<file path="config.mk">
export PLATFORM = ihp-sg13g2
export DESIGN_NAME = mem_access_unit_flat
export DESIGN_NICKNAME = d
export VERILOG_FILES = /design/src/rtl/mem_access_unit_if.sv /design/src/rtl/mem_access_unit.sv /design/src/flat_wrapper.sv
export SDC_FILE = /design/constraint.sdc
export NUM_CORES = 1
export LEC_CHECK = 0
export BUFFER_PORTS_ARGS = -buffer_cell sg13g2_buf_2
export CORE_MARGIN = 24
export CORE_UTILIZATION = 47
export DETAILED_ROUTE_END_ITERATION = 8
export PLACE_DENSITY_LB_ADDON = 0.15
export SYNTH_ARGS = -nofsm -noshare
export SYNTH_HDL_FRONTEND = slang
export SYNTH_SLANG_ARGS = --single-unit
</file>
<file path="constraint.sdc">
create_clock -name clk -period 1.1 [get_ports clk]
set_input_delay 0.055 -clock clk [delete_from_list [all_inputs] [get_ports clk]]
set_output_delay 0.055 -clock clk [all_outputs]
set_load 0.02 [all_outputs]
</file>
<file path="src/rtl/mem_access_unit_if.sv">
// Bundle of the CPU-side and memory-side signals of the data access unit.
// master: the access unit itself; slave: the CPU/memory environment around it.
interface mem_access_unit_if;
  logic        cpu_valid;
  logic        cpu_ready;
  logic        cpu_we;
  logic [1:0]  cpu_size;
  logic        cpu_unsigned;
  logic [31:0] cpu_addr;
  logic [31:0] cpu_wdata;
  logic [31:0] cpu_rdata;
  logic        cpu_done;
  logic [1:0]  cpu_err;
  logic        mem_req;
  logic        mem_we;
  logic [31:0] mem_addr;
  logic [3:0]  mem_be;
  logic [31:0] mem_wdata;
  logic        mem_ack;
  logic [31:0] mem_rdata;

  modport master (
    input  cpu_valid, cpu_we, cpu_size, cpu_unsigned, cpu_addr, cpu_wdata, mem_ack, mem_rdata,
    output cpu_ready, cpu_rdata, cpu_done, cpu_err, mem_req, mem_we, mem_addr, mem_be, mem_wdata
  );

  modport slave (
    output cpu_valid, cpu_we, cpu_size, cpu_unsigned, cpu_addr, cpu_wdata, mem_ack, mem_rdata,
    input  cpu_ready, cpu_rdata, cpu_done, cpu_err, mem_req, mem_we, mem_addr, mem_be, mem_wdata
  );
endinterface

</file>
<file path="src/rtl/mem_access_unit.sv">
// Data-side load/store unit: lane steering, byte enables, load extension,
// single outstanding req/ack access with misalignment and timeout errors.
module mem_access_unit #(
  parameter int unsigned TIMEOUT = 16,
  parameter int unsigned CNT_W   = 5
) (
  input  logic               clk,
  input  logic               reset,
  mem_access_unit_if.master  bus
);

  typedef enum logic [1:0] {StIdle, StCheck, StReq, StDone} state_e;

  localparam logic [1:0] ErrOk      = 2'b00;
  localparam logic [1:0] ErrAlign   = 2'b01;
  localparam logic [1:0] ErrTimeout = 2'b10;

  state_e           state_q;
  logic             we_q;
  logic [1:0]       size_q;
  logic             uns_q;
  logic [31:0]      addr_q;
  logic [31:0]      wdata_q;
  logic [CNT_W-1:0] cnt_q;
  logic [31:0]      rdata_q;
  logic             done_q;
  logic [1:0]       err_q;
  logic             mem_req_q;
  logic             mem_we_q;
  logic [31:0]      mem_addr_q;
  logic [3:0]       mem_be_q;
  logic [31:0]      mem_wdata_q;

  logic             misaligned;
  logic [3:0]       lane_be;
  logic [31:0]      lane_wdata;
  logic [7:0]       load_byte;
  logic [15:0]      load_half;
  logic [31:0]      load_ext;

  always_comb begin
    misaligned = (size_q == 2'b11) ||
                 (size_q == 2'b01 && addr_q[0]) ||
                 (size_q == 2'b10 && addr_q[1:0] != 2'b00);

    lane_be    = 4'b0000;
    lane_wdata = wdata_q;
    case (size_q)
      2'b00: begin
        lane_be    = 4'b0001 << addr_q[1:0];
        lane_wdata = {4{wdata_q[7:0]}};
      end
      2'b01: begin
        lane_be    = addr_q[1] ? 4'b1100 : 4'b0011;
        lane_wdata = {2{wdata_q[15:0]}};
      end
      2'b10: begin
        lane_be    = 4'b1111;
        lane_wdata = wdata_q;
      end
      default: begin
        lane_be    = 4'b0000;
        lane_wdata = wdata_q;
      end
    endcase

    // Little-endian lane pick from the returned word.
    load_byte = bus.mem_rdata[{addr_q[1:0], 3'b000} +: 8];
    load_half = addr_q[1] ? bus.mem_rdata[31:16] : bus.mem_rdata[15:0];
    case (size_q)
      2'b00:   load_ext = {{24{~uns_q & load_byte[7]}}, load_byte};
      2'b01:   load_ext = {{16{~uns_q & load_half[15]}}, load_half};
      default: load_ext = bus.mem_rdata;
    endcase
  end

  always_ff @(posedge clk) begin
    if (reset) begin
      state_q     <= StIdle;
      we_q        <= 1'b0;
      size_q      <= 2'b00;
      uns_q       <= 1'b0;
      addr_q      <= 32'h0;
      wdata_q     <= 32'h0;
      cnt_q       <= '0;
      rdata_q     <= 32'h0;
      done_q      <= 1'b0;
      err_q       <= ErrOk;
      mem_req_q   <= 1'b0;
      mem_we_q    <= 1'b0;
      mem_addr_q  <= 32'h0;
      mem_be_q    <= 4'b0000;
      mem_wdata_q <= 32'h0;
    end else begin
      case (state_q)
        StIdle: begin
          if (bus.cpu_valid) begin
            we_q    <= bus.cpu_we;
            size_q  <= bus.cpu_size;
            uns_q   <= bus.cpu_unsigned;
            addr_q  <= bus.cpu_addr;
            wdata_q <= bus.cpu_wdata;
            state_q <= StCheck;
          end
        end
        StCheck: begin
          if (misaligned) begin
            done_q  <= 1'b1;
            err_q   <= ErrAlign;
            state_q <= StDone;
          end else begin
            mem_req_q   <= 1'b1;
            mem_we_q    <= we_q;
            mem_addr_q  <= {addr_q[31:2], 2'b00};
            mem_be_q    <= lane_be;
            mem_wdata_q <= lane_wdata;
            cnt_q       <= '0;
            state_q     <= StReq;
          end
        end
        StReq: begin
          // Ack beats timeout when both land in the same cycle.
          if (bus.mem_ack) begin
            mem_req_q <= 1'b0;
            mem_we_q  <= 1'b0;
            done_q    <= 1'b1;
            err_q     <= ErrOk;
            if (!we_q) rdata_q <= load_ext;
            state_q   <= StDone;
          end else if (cnt_q == CNT_W'(TIMEOUT - 1)) begin
            mem_req_q <= 1'b0;
            mem_we_q  <= 1'b0;
            done_q    <= 1'b1;
            err_q     <= ErrTimeout;
            state_q   <= StDone;
          end else begin
            cnt_q <= cnt_q + 1'b1;
          end
        end
        StDone: begin
          done_q  <= 1'b0;
          err_q   <= ErrOk;
          state_q <= StIdle;
        end
        default: state_q <= StIdle;
      endcase
    end
  end

  assign bus.cpu_ready = (state_q == StIdle);
  assign bus.cpu_rdata = rdata_q;
  assign bus.cpu_done  = done_q;
  assign bus.cpu_err   = err_q;
  assign bus.mem_req   = mem_req_q;
  assign bus.mem_we    = mem_we_q;
  assign bus.mem_addr  = mem_addr_q;
  assign bus.mem_be    = mem_be_q;
  assign bus.mem_wdata = mem_wdata_q;

endmodule

</file>
<file path="src/flat_wrapper.sv">
// flat-port wrapper written by rule: the top's interface ports become plain ports
module mem_access_unit_flat 
#(
  parameter int unsigned TIMEOUT = 16,
  parameter int unsigned CNT_W   = 5
)
  (clk, reset, bus_cpu_valid, bus_cpu_we, bus_cpu_size, bus_cpu_unsigned, bus_cpu_addr, bus_cpu_wdata, bus_mem_ack, bus_mem_rdata, bus_cpu_ready, bus_cpu_rdata, bus_cpu_done, bus_cpu_err, bus_mem_req, bus_mem_we, bus_mem_addr, bus_mem_be, bus_mem_wdata);
  mem_access_unit_if bus_i ();
  input  logic clk;
  input  logic reset;
  input wire logic [$bits(bus_i.cpu_valid)-1:0] bus_cpu_valid;
  input wire logic [$bits(bus_i.cpu_we)-1:0] bus_cpu_we;
  input wire logic [$bits(bus_i.cpu_size)-1:0] bus_cpu_size;
  input wire logic [$bits(bus_i.cpu_unsigned)-1:0] bus_cpu_unsigned;
  input wire logic [$bits(bus_i.cpu_addr)-1:0] bus_cpu_addr;
  input wire logic [$bits(bus_i.cpu_wdata)-1:0] bus_cpu_wdata;
  input wire logic [$bits(bus_i.mem_ack)-1:0] bus_mem_ack;
  input wire logic [$bits(bus_i.mem_rdata)-1:0] bus_mem_rdata;
  output wire logic [$bits(bus_i.cpu_ready)-1:0] bus_cpu_ready;
  output wire logic [$bits(bus_i.cpu_rdata)-1:0] bus_cpu_rdata;
  output wire logic [$bits(bus_i.cpu_done)-1:0] bus_cpu_done;
  output wire logic [$bits(bus_i.cpu_err)-1:0] bus_cpu_err;
  output wire logic [$bits(bus_i.mem_req)-1:0] bus_mem_req;
  output wire logic [$bits(bus_i.mem_we)-1:0] bus_mem_we;
  output wire logic [$bits(bus_i.mem_addr)-1:0] bus_mem_addr;
  output wire logic [$bits(bus_i.mem_be)-1:0] bus_mem_be;
  output wire logic [$bits(bus_i.mem_wdata)-1:0] bus_mem_wdata;
  assign bus_i.cpu_valid = bus_cpu_valid;
  assign bus_i.cpu_we = bus_cpu_we;
  assign bus_i.cpu_size = bus_cpu_size;
  assign bus_i.cpu_unsigned = bus_cpu_unsigned;
  assign bus_i.cpu_addr = bus_cpu_addr;
  assign bus_i.cpu_wdata = bus_cpu_wdata;
  assign bus_i.mem_ack = bus_mem_ack;
  assign bus_i.mem_rdata = bus_mem_rdata;
  assign bus_cpu_ready = bus_i.cpu_ready;
  assign bus_cpu_rdata = bus_i.cpu_rdata;
  assign bus_cpu_done = bus_i.cpu_done;
  assign bus_cpu_err = bus_i.cpu_err;
  assign bus_mem_req = bus_i.mem_req;
  assign bus_mem_we = bus_i.mem_we;
  assign bus_mem_addr = bus_i.mem_addr;
  assign bus_mem_be = bus_i.mem_be;
  assign bus_mem_wdata = bus_i.mem_wdata;
  mem_access_unit #(.TIMEOUT(TIMEOUT), .CNT_W(CNT_W)) u_core (.clk(clk), .reset(reset), .bus(bus_i));
endmodule
</file>
Word-level counts from Yosys, hierarchy flattened
Cells that the tools add are included.
- RAM bits: 0
- latch bits: 0
- memories: 0
- flip-flop bits (word level): 178
- memory bits (read-only): 0
- output and inout bits: 106
- $add $sub $neg: 1
- equal/unequal tests: 13
- bitwise operators: 5
- muxes and demuxes: 28
- reduce and logical (&&, ||, !) cells: 16
- shift-type cells: 2
- div/mod/pow operators: 0
- $lt $le $gt $ge: 0
- $mul: 0
- operators by type and width (operator ; count):
    one-hot mux 32 bit (2 select lines) ; 2
    indexed part select 32 x 6 -> 8 bit ; 1
    two-way mux 16 bit ; 1
    two-way mux 5 bit ; 3
    two-way mux 2 bit ; 6
    one-hot mux 4 bit (3 select lines) ; 1
    one-hot mux 5 bit (2 select lines) ; 1
    AND reduction 3 bit ; 3
    == test 2 bit (second input constant) ; 4
    two-way mux 1 bit ; 8
    != test 2 bit (second input constant) ; 4
    one-hot mux 2 bit (4 select lines) ; 1
    one-hot mux 2 bit (3 select lines) ; 1
    AND reduction 2 bit ; 3
    adder 5 x 1 -> 5 bit (second input constant) ; 1
    == test 5 x 4 -> 1 bit (second input constant) ; 1
    == test 2 x 1 -> 1 bit (second input constant) ; 2
    zero test 2 bit ; 2
    two-way mux 4 bit ; 1
    one-hot mux 1 bit (2 select lines) ; 2
    AND reduction 4 bit ; 1
    nonzero test 2 bit ; 2
    << shifter 1 x 2 -> 4 bit (first input constant) ; 1
    != test 3 x 2 -> 1 bit (second input constant) ; 1
    other kinds (7) ; 12

Longest topological paths before layout
Gate-level depths: netlist of the first run.
- depth after elaboration: 6
- gate-level depth with buffers: 8
- mapped depth without buffers: 4

Worst setup path before layout of the first run
Ideal clock, no wire load.
- kind: register -> register
- start point: register u_core.size_q[0]
- end point: register u_core.rdata_q[21], in the netlist u_core.bus.cpu_rdata[21]
- arrival: 0.884 ns
- buffers on the path: 2
- required time: 0.965 ns
- slack: 0.080 ns
- cell stages (with the launch flop): 7
- path through: dfrbpq_1 buf_8 nor2_2 mux4_1 a21oi_2 buf_8 a221oi_1
- word-level cells in the longest chain between the ends: 2
- elaborated cells on any way between the ends: 3
- those cells by class: eq/ne: 1; mux: 1; reduce/logical: 1
- ends and longest elaborated chain (what ; RTL line ; text):
    from (decl) ; mem_access_unit.sv:20 ; logic [1:0] size_q;
    from (signal assigned) ; mem_access_unit.sv:99 ; size_q <= bus.cpu_size;
    == test 2 x 1 -> 1 bit or zero test 2 bit (tied branches) ; mem_access_unit.sv:70 ; case (size_q)
    one-hot mux 32 bit (2 select lines) * ; mem_access_unit.sv:70 ;
    to (signal assigned) ; mem_access_unit.sv:128 ; if (!we_q) rdata_q <= load_ext;
    to (decl) ; mem_access_unit.sv:25 ; logic [31:0] rdata_q;
Every way passes the cells marked *; elsewhere a longest branch is shown, timed or not.
A chain may end at the register's enable or synchronous reset.

Worst setup path in the final report of the first run
- start point: register u_core.state_q[1]
- end point: register u_core.rdata_q[31], in the netlist u_core.bus.cpu_rdata[31]
- word-level cells in the longest chain between the ends: 2
- ends and longest elaborated chain (what ; RTL line ; text):
    from (decl) ; mem_access_unit.sv:18 ; state_e state_q;
    from (signal assigned) ; mem_access_unit.sv:79 ; state_q <= StIdle;
    from (signal assigned) ; mem_access_unit.sv:103 ; state_q <= StCheck;
    from (signal assigned) ; mem_access_unit.sv:110 ; state_q <= StDone;
    == test 2 bit ; mem_access_unit.sv:95 ; case (state_q)
    AND reduction 3 bit (no source line) ; - ;
No other way between the ends.

==> results of run 1 <==
## repair_timing
item	CTS	global route
hold buffers	103	0
gates resized for setup	24	174
endpoints found under the setup margin	99	152
setup buffers	10	16
pin swaps	6	76
hold endpoints to repair	105	0
## report_power, final
group / internal, W / switching [W]
Sequential: 0.00924 / 0.000155
Clock: 0.00435 / 0.00214
Combinational: 0.00119 / 0.00113
## cells in the mapped netlist, drive strengths merged (9+ instances only)
master  instances  area share (%)
a21oi         136             8.0
a22oi          12            0.84
nor2           40             1.9
nor2b          13            0.78
nand2         261              12
dfrbpq        178              56
inv            41             1.4
nor3           17             1.0
a21o           15             1.2
a221oi         38             3.5
buf            81             5.5
mux2           35             4.1
o21ai           9            0.53
## cell families after synthesis
logic type	count (synthesis)	share of synthesized area, %
simple gates	364	18.2
compound gates	210	14.1
flops	178	56.1
buf+inv	122	6.89
mux	37	4.58
other cells	2	0.0934
## cell usage in the layout, fill, tap and decap left out, types with 35 or more instances in the layout
| cell type | synthesis | layout |
|---|---|---|
| buf_2 | 30 | 229 |
| nand2_1 | 261 | 199 |
| tiehi | 1 | 178 |
| dfrbpq_1 | 178 | 174 |
| a21oi_1 | 134 | 107 |
| dlygate4sd3_1 | 0 | 103 |
| buf_1 | 34 | 81 |
| nand2_2 | 0 | 62 |
| buf_8 | 9 | 59 |
| inv_1 | 41 | 55 |
| a221oi_1 | 38 | 38 |
| mux2_1 | 35 | 35 |
## worst max path at each step
stage                                          end  slack [ns]              start
after floorplan           u_core.bus.cpu_rdata[21]        0.08   u_core.size_q[0]
after global placement    u_core.bus.cpu_rdata[10]       -0.02   u_core.addr_q[1]
after detailed placement   u_core.bus.cpu_rdata[0]       -0.31  u_core.state_q[0]
after CTS                 u_core.bus.cpu_rdata[24]       -0.03  u_core.state_q[1]
after global routing       u_core.bus.mem_wdata[9]       -0.09   u_core.addr_q[0]
final                     u_core.bus.cpu_rdata[31]       -0.04  u_core.state_q[1]
## metrics by stage
| step | util [%] | cells | setup WS, ns | area (µm²) | TNS, ns |
|---|---|---|---|---|---|
| final | 74.1 | 1541 | -0.0365 | 23900 | -0.156 |
| after detailed placement | 59.7 | 1351 | -0.313 | 19200 | -6.19 |
| after CTS | 70.4 | 1526 | -0.0275 | 22700 | -0.200 |
| after global routing | 74.1 | 1541 | -0.0925 | 23900 | -3.12 |
| after global placement | 59.7 | 1349 | -0.0201 | 19200 | -0.601 |
| after floorplan | - | 1091 | 0.0801 | 16800 | 0 |
## registers in the layout, indices dropped and copies added (netlist names), 2 cells and up
signal	flops
u_core.bus.cpu_rdata	32
u_core.bus.cpu_err	2
u_core.cnt_q	5
u_core.size_q	2
u_core.state_q	2
u_core.bus.mem_be	4
u_core.bus.mem_addr	30
u_core.bus.mem_wdata	32
u_core.addr_q	32
u_core.wdata_q	32
## per-layer routing
metal / share of wire, % / GRT usage (%) / wire, µm
Metal2: 53 / 24.0 / 21400
Metal3: 43 / 15.1 / 17200
Metal4: 3.5 / 0.486 / 1410
Metal5: 0 / 0 / 0
## final cells by class
class	instances	area, µm²
tie cells	180	1310
repair buffers	468	5780
fillers	1390	8350
flip-flops and latches	178	8730
inverters	41	223
clock buffers	49	1500
clock inverters	14	76.2
multi-input cells	611	6260
## worst register-to-register path, delay by kind of cell, from the launching register on
kind,cells,stage delay [ns]
buf+inv,2,0.29
simple gates,2,0.28
compound gates,2,0.23
flops,1,0.19
==> flow_summary.ini, run 1 <==
[status]
status = finished with violations
failed_checks = fanout limit, setup timing

[worst_hold_path]
min_from = bus_mem_ack
hold_class = in -> reg
hold_path_end = u_core.cnt_q[4]
hold_path_depth = 3

[critical_path]
reg2reg_depth = 6
r2r_start = u_core.state_q[1]
crit_buf_inv = 2
worstPathRequired_ns = 1.34
crit_top_cell = buf_2
critical_path.top_delay_family = buffers and inverters
crit_path_max_fanout = 6
cp.depth = 6
startpoint_type = flop
crit_path_end_kind = flop
cpPeakStageDelay_ns = 0.19
crit_type = reg -> reg
reg2reg_to = u_core.bus.cpu_rdata[31]
critPathSlowestCell = dfrbpq_1
r2r_slack_ns = -0.04
worstPathCellList = nor2b_2 > nand3b_1 > buf_2 > a21oi_2 > buf_2 > a221oi_1
arrival_ns = 1.37

[grt]
antenna_found_initial = 0
grt.overflow.total = 0
grt_first_pass_wirelength_um = 58100
grt_pass1_vias = 8437
track_usage_pct = 9.65
grt_start_max_net_pins = 17

[route]
post_drt_wl_per_cell_um = 26.0
dr.pass1.iters = 4
drtAntennaViolNets = 0
vias = 8116
drt_iter0_drc = 390
drc = 0
viasPerCell = 5.27
totalWireLength_um = 40000

[placement]
hpwl_um = 29300
port-buffer-count = 207
place_congestion = 0.540

[sta]
relSlewSlack_pct = 90.9
hold_viol = 0
fin_crit_sh_pct = 103
rsz0062_at_grt = yes
finClkSkew_ns = 0.00640
drv_slew = 0
finalSetupViolations = 14
max_freq_ghz = 0.880
setup_slack_ns = -0.0365
drv_fanout = 1
worst-slew-pin-transition_ns = 0.228
finalCriticalPeriod_ns = 1.14
hold_ws_ns = 0.0417

[floorplan]
dieArea_mm2 = 0.0528
core.rowCount = 47
io_pins = 210
taps = 0
start_util_pct = 48.2
die_width_um = 230
core_region_area_mm2 = 0.0322
die_h_um = 230

[clock_tree]
clockBufferDepth = 3
cts_root_buffer = buf_8
numCtsBuffers = 49
path_clk_slew_ns = 0.03
h-tree-depth = 5
clock_latency_ns = 0.38
cts_sinks = 178
tritoncts = done

[power]
p_total_w = 0.0182
p_per_area_mw_per_mm2 = 762
ir_drop_mv = 11.7
p_leak_nw = 726

[yosys]
syn_area_per_cell_um2 = 17.0
ys_ff_latch = 178
yosysUniqueCellTypes = 32
synth_flop_cell = dfrbpq_1
synthesis.area_mm2 = 0.0155
yosys_warnings = 1
yosysSeqAreaShare_pct = 56.1
syn_inst = 913

[final_layout]
fin_nets = 1633
drive_above_1_share_pct = 30.4
n_antenna_cell = 0
area_delta_synth_final_pct = 53.6

[flow_run]
maxCapViolCount = 0
No activity file was read; power rests on OpenSTA's default activity.
==> run 2: changes to the inputs <==
--- a/config.mk
+++ b/config.mk
@@ -9,6 +9,7 @@
 export CORE_MARGIN = 24
 export CORE_UTILIZATION = 47
 export DETAILED_ROUTE_END_ITERATION = 8
+export GPL_TIMING_DRIVEN = 0
 export PLACE_DENSITY_LB_ADDON = 0.15
 export SYNTH_ARGS = -nofsm -noshare
 export SYNTH_HDL_FRONTEND = slang
==> run 2 against run 1 <==
  * Power increased by 4.6%
  * Utilization increased by 7.2 points
  * Register-to-register slack got worse by 0.12 ns
  * Maximum frequency decreased by 9.7%
  * Die area unchanged
  * Largest cell class unchanged
  * Worst setup slack got worse by 0.12 ns
  * Sequential power about the same
  * First-iteration DRC count increased by 44%
  * Largest power group unchanged
  * Flip-flop and latch count unchanged
  * The flow still finishes with violations (fanout limit, setup timing)
  * Count of clock-buffer cells in the layout unchanged
==> flow_summary.ini, run 2 (synthesized netlist as in run 1, its figures left out) <==
[status]
status = finished with violations
failed_checks = fanout limit, setup timing

[clock_tree]
tritoncts = done
clockBufferDepth = 3
cts_sinks = 178
numCtsBuffers = 49
clock_latency_ns = 0.38
cts_root_buffer = buf_8
h-tree-depth = 5
path_clk_slew_ns = 0.03

[route]
viasPerCell = 5.63
vias = 8969
drtAntennaViolNets = 0
dr_wl_metal4_um = 2630
drc = 0
drt-metal2-wl_um = 25600
post_drt_wl_per_cell_um = 30.2
metal3WireLength_um = 19800
drt_iter0_drc = 563
totalWireLength_um = 48100
dr.pass1.iters = 5

[sta]
drv_fanout = 1
fin_crit_sh_pct = 114
finalSetupViolations = 122
rsz0062_at_grt = yes
finClkSkew_ns = 0.0149
worst-slew-pin-transition_ns = 0.308
hold_viol = 0
finalCriticalPeriod_ns = 1.26
setup_slack_ns = -0.158
relSlewSlack_pct = 87.7
max_freq_ghz = 0.795
drv_slew = 0

[worst_hold_path]
hold_path_depth = 4
hold_class = in -> reg

[grt]
grt_busiest_layer = Metal2
metal4_usage_pct = 0.360
antenna_found_initial = 0
grt_start_max_net_pins = 17
track_usage_pct = 11.3
metal3_usage_pct = 16.9
use_metal2_pct = 29.3
grt_pass1_vias = 8906
grt.overflow.total = 0
grt_first_pass_wirelength_um = 66900

[floorplan]
dieArea_mm2 = 0.0528
start_util_pct = 48.2
taps = 0
core_region_area_mm2 = 0.0322
core.rowCount = 47
die_h_um = 230
io_pins = 210
die_width_um = 230

[critical_path]
worstPathRequired_ns = 1.34
crit_type = reg -> reg
arrival_ns = 1.50
worstPathCellList = buf_8 > or3_1 > a21o_1 > buf_8 > buf_16 > buf_16 > buf_16 > buf_1 > buf_8 > nand2_1 > a21oi_1
crit_path_max_fanout = 5
startpoint_type = flop
critPathSlowestCell = dfrbpq_1
reg2reg_depth = 11
cpPeakStageDelay_ns = 0.18
crit_path_end_kind = flop

[final_layout]
fin_nets = 1684
area_delta_synth_final_pct = 68.5
drive_above_1_share_pct = 36.8
final_cell_mix = 224 x buf_2, 178 x tiehi, 175 x dfrbpq_1
n_antenna_cell = 0
fin_cells = 1592
final_common_cell = buf_2

[placement]
port-buffer-count = 206
place_congestion = 0.538
place_ws_ns = -0.638
post-place-cells = 1364
hpwl_um = 32300

[power]
p_leak_nw = 660
ir_drop_mv = 8.85
p_per_area_mw_per_mm2 = 727

[flow_run]
maxCapViolCount = 0
run 2: changes by cell type in the layout (fill, tap and decap cells not counted), moves of 23 or more:
| cell | previous run | this run |
|---|---|---|
| buf_16 | 29 | 63 |
| nand2_2 | 62 | 98 |
| a21oi_1 | 107 | 56 |
| buf_8 | 59 | 82 |
| a21oi_2 | 29 | 80 |
| nand2_1 | 199 | 163 |
run 2: area by class of cell:
type / instances / area, µm²
sequential: 178 / 8730
multi-input combinational: 611 / 6630
timing repair buffer: 449 / 6200
fill: 1168 / 6040
buffer: 70 / 1530
clock buffer: 49 / 1500
tie: 180 / 1310
inverter: 41 / 227
clock inverter: 14 / 76.2
run 2: worst max-delay path, delay by kind of cell (launching register included):
family / cells / cell delay (ns)
AO/OA/AOI/OAI: 2 / 0.19
flip-flops: 1 / 0.18
AND/OR/NAND/NOR: 2 / 0.21
buffers and inverters: 7 / 0.54
run 2: path summary, 6_finish.rpt:
kind | slack [ns] | start | end
setup / recovery | -0.16 | u_core.addr_q[0] | u_core.bus.mem_be[0]
hold / removal | 0.07 | reset | u_core.bus.cpu_err[1]
setup reg to reg | -0.16 | u_core.addr_q[0] | u_core.bus.mem_be[0]
hold reg to reg | 0.29 | u_core.addr_q[30] | u_core.bus.mem_addr[30]
run 2: report_power, final:
| part | total, W | internal, W | switching [W] |
|---|---|---|---|
| Combinational | 0.00314 | 0.00173 | 0.00141 |
| Sequential | 0.00939 | 0.00924 | 0.000159 |
| Clock | 0.00650 | 0.00435 | 0.00215 |
| Total | 0.0190 | 0.0153 | 0.00372 |
run 2: through the flow:
step	power [W]	hold slack [ns]	area [µm²]	setup TNS, ns	util, %
floorplan	0.0104	0.161	16800	0	-
global placement	0.0110	0.225	18700	-2.14	58.0
detailed placement	0.0112	0.229	19200	-65.69	59.5
CTS	0.0186	0.0275	24900	-4.60	77.2
global route	0.0196	0.0564	26200	-15.82	81.3
finish	0.0190	0.0750	26200	-8.91	81.3
run 2: layer usage:
layer / up-vias / part of all wire [%]
Metal5: - / 0.077
Metal4: 2 / 5.5
Metal3: 374 / 41
Metal2: 4198 / 53
Metal1: 4395 / -
run 2: timing repair:
action / in CTS / in global routing
endpoints found under the setup margin: 175 / 160
pin swaps: 77 / 86
hold buffers: 102 / 0
hold endpoints to repair: 104 / 0
gates resized for setup: 298 / 171
setup buffers: 44 / 40
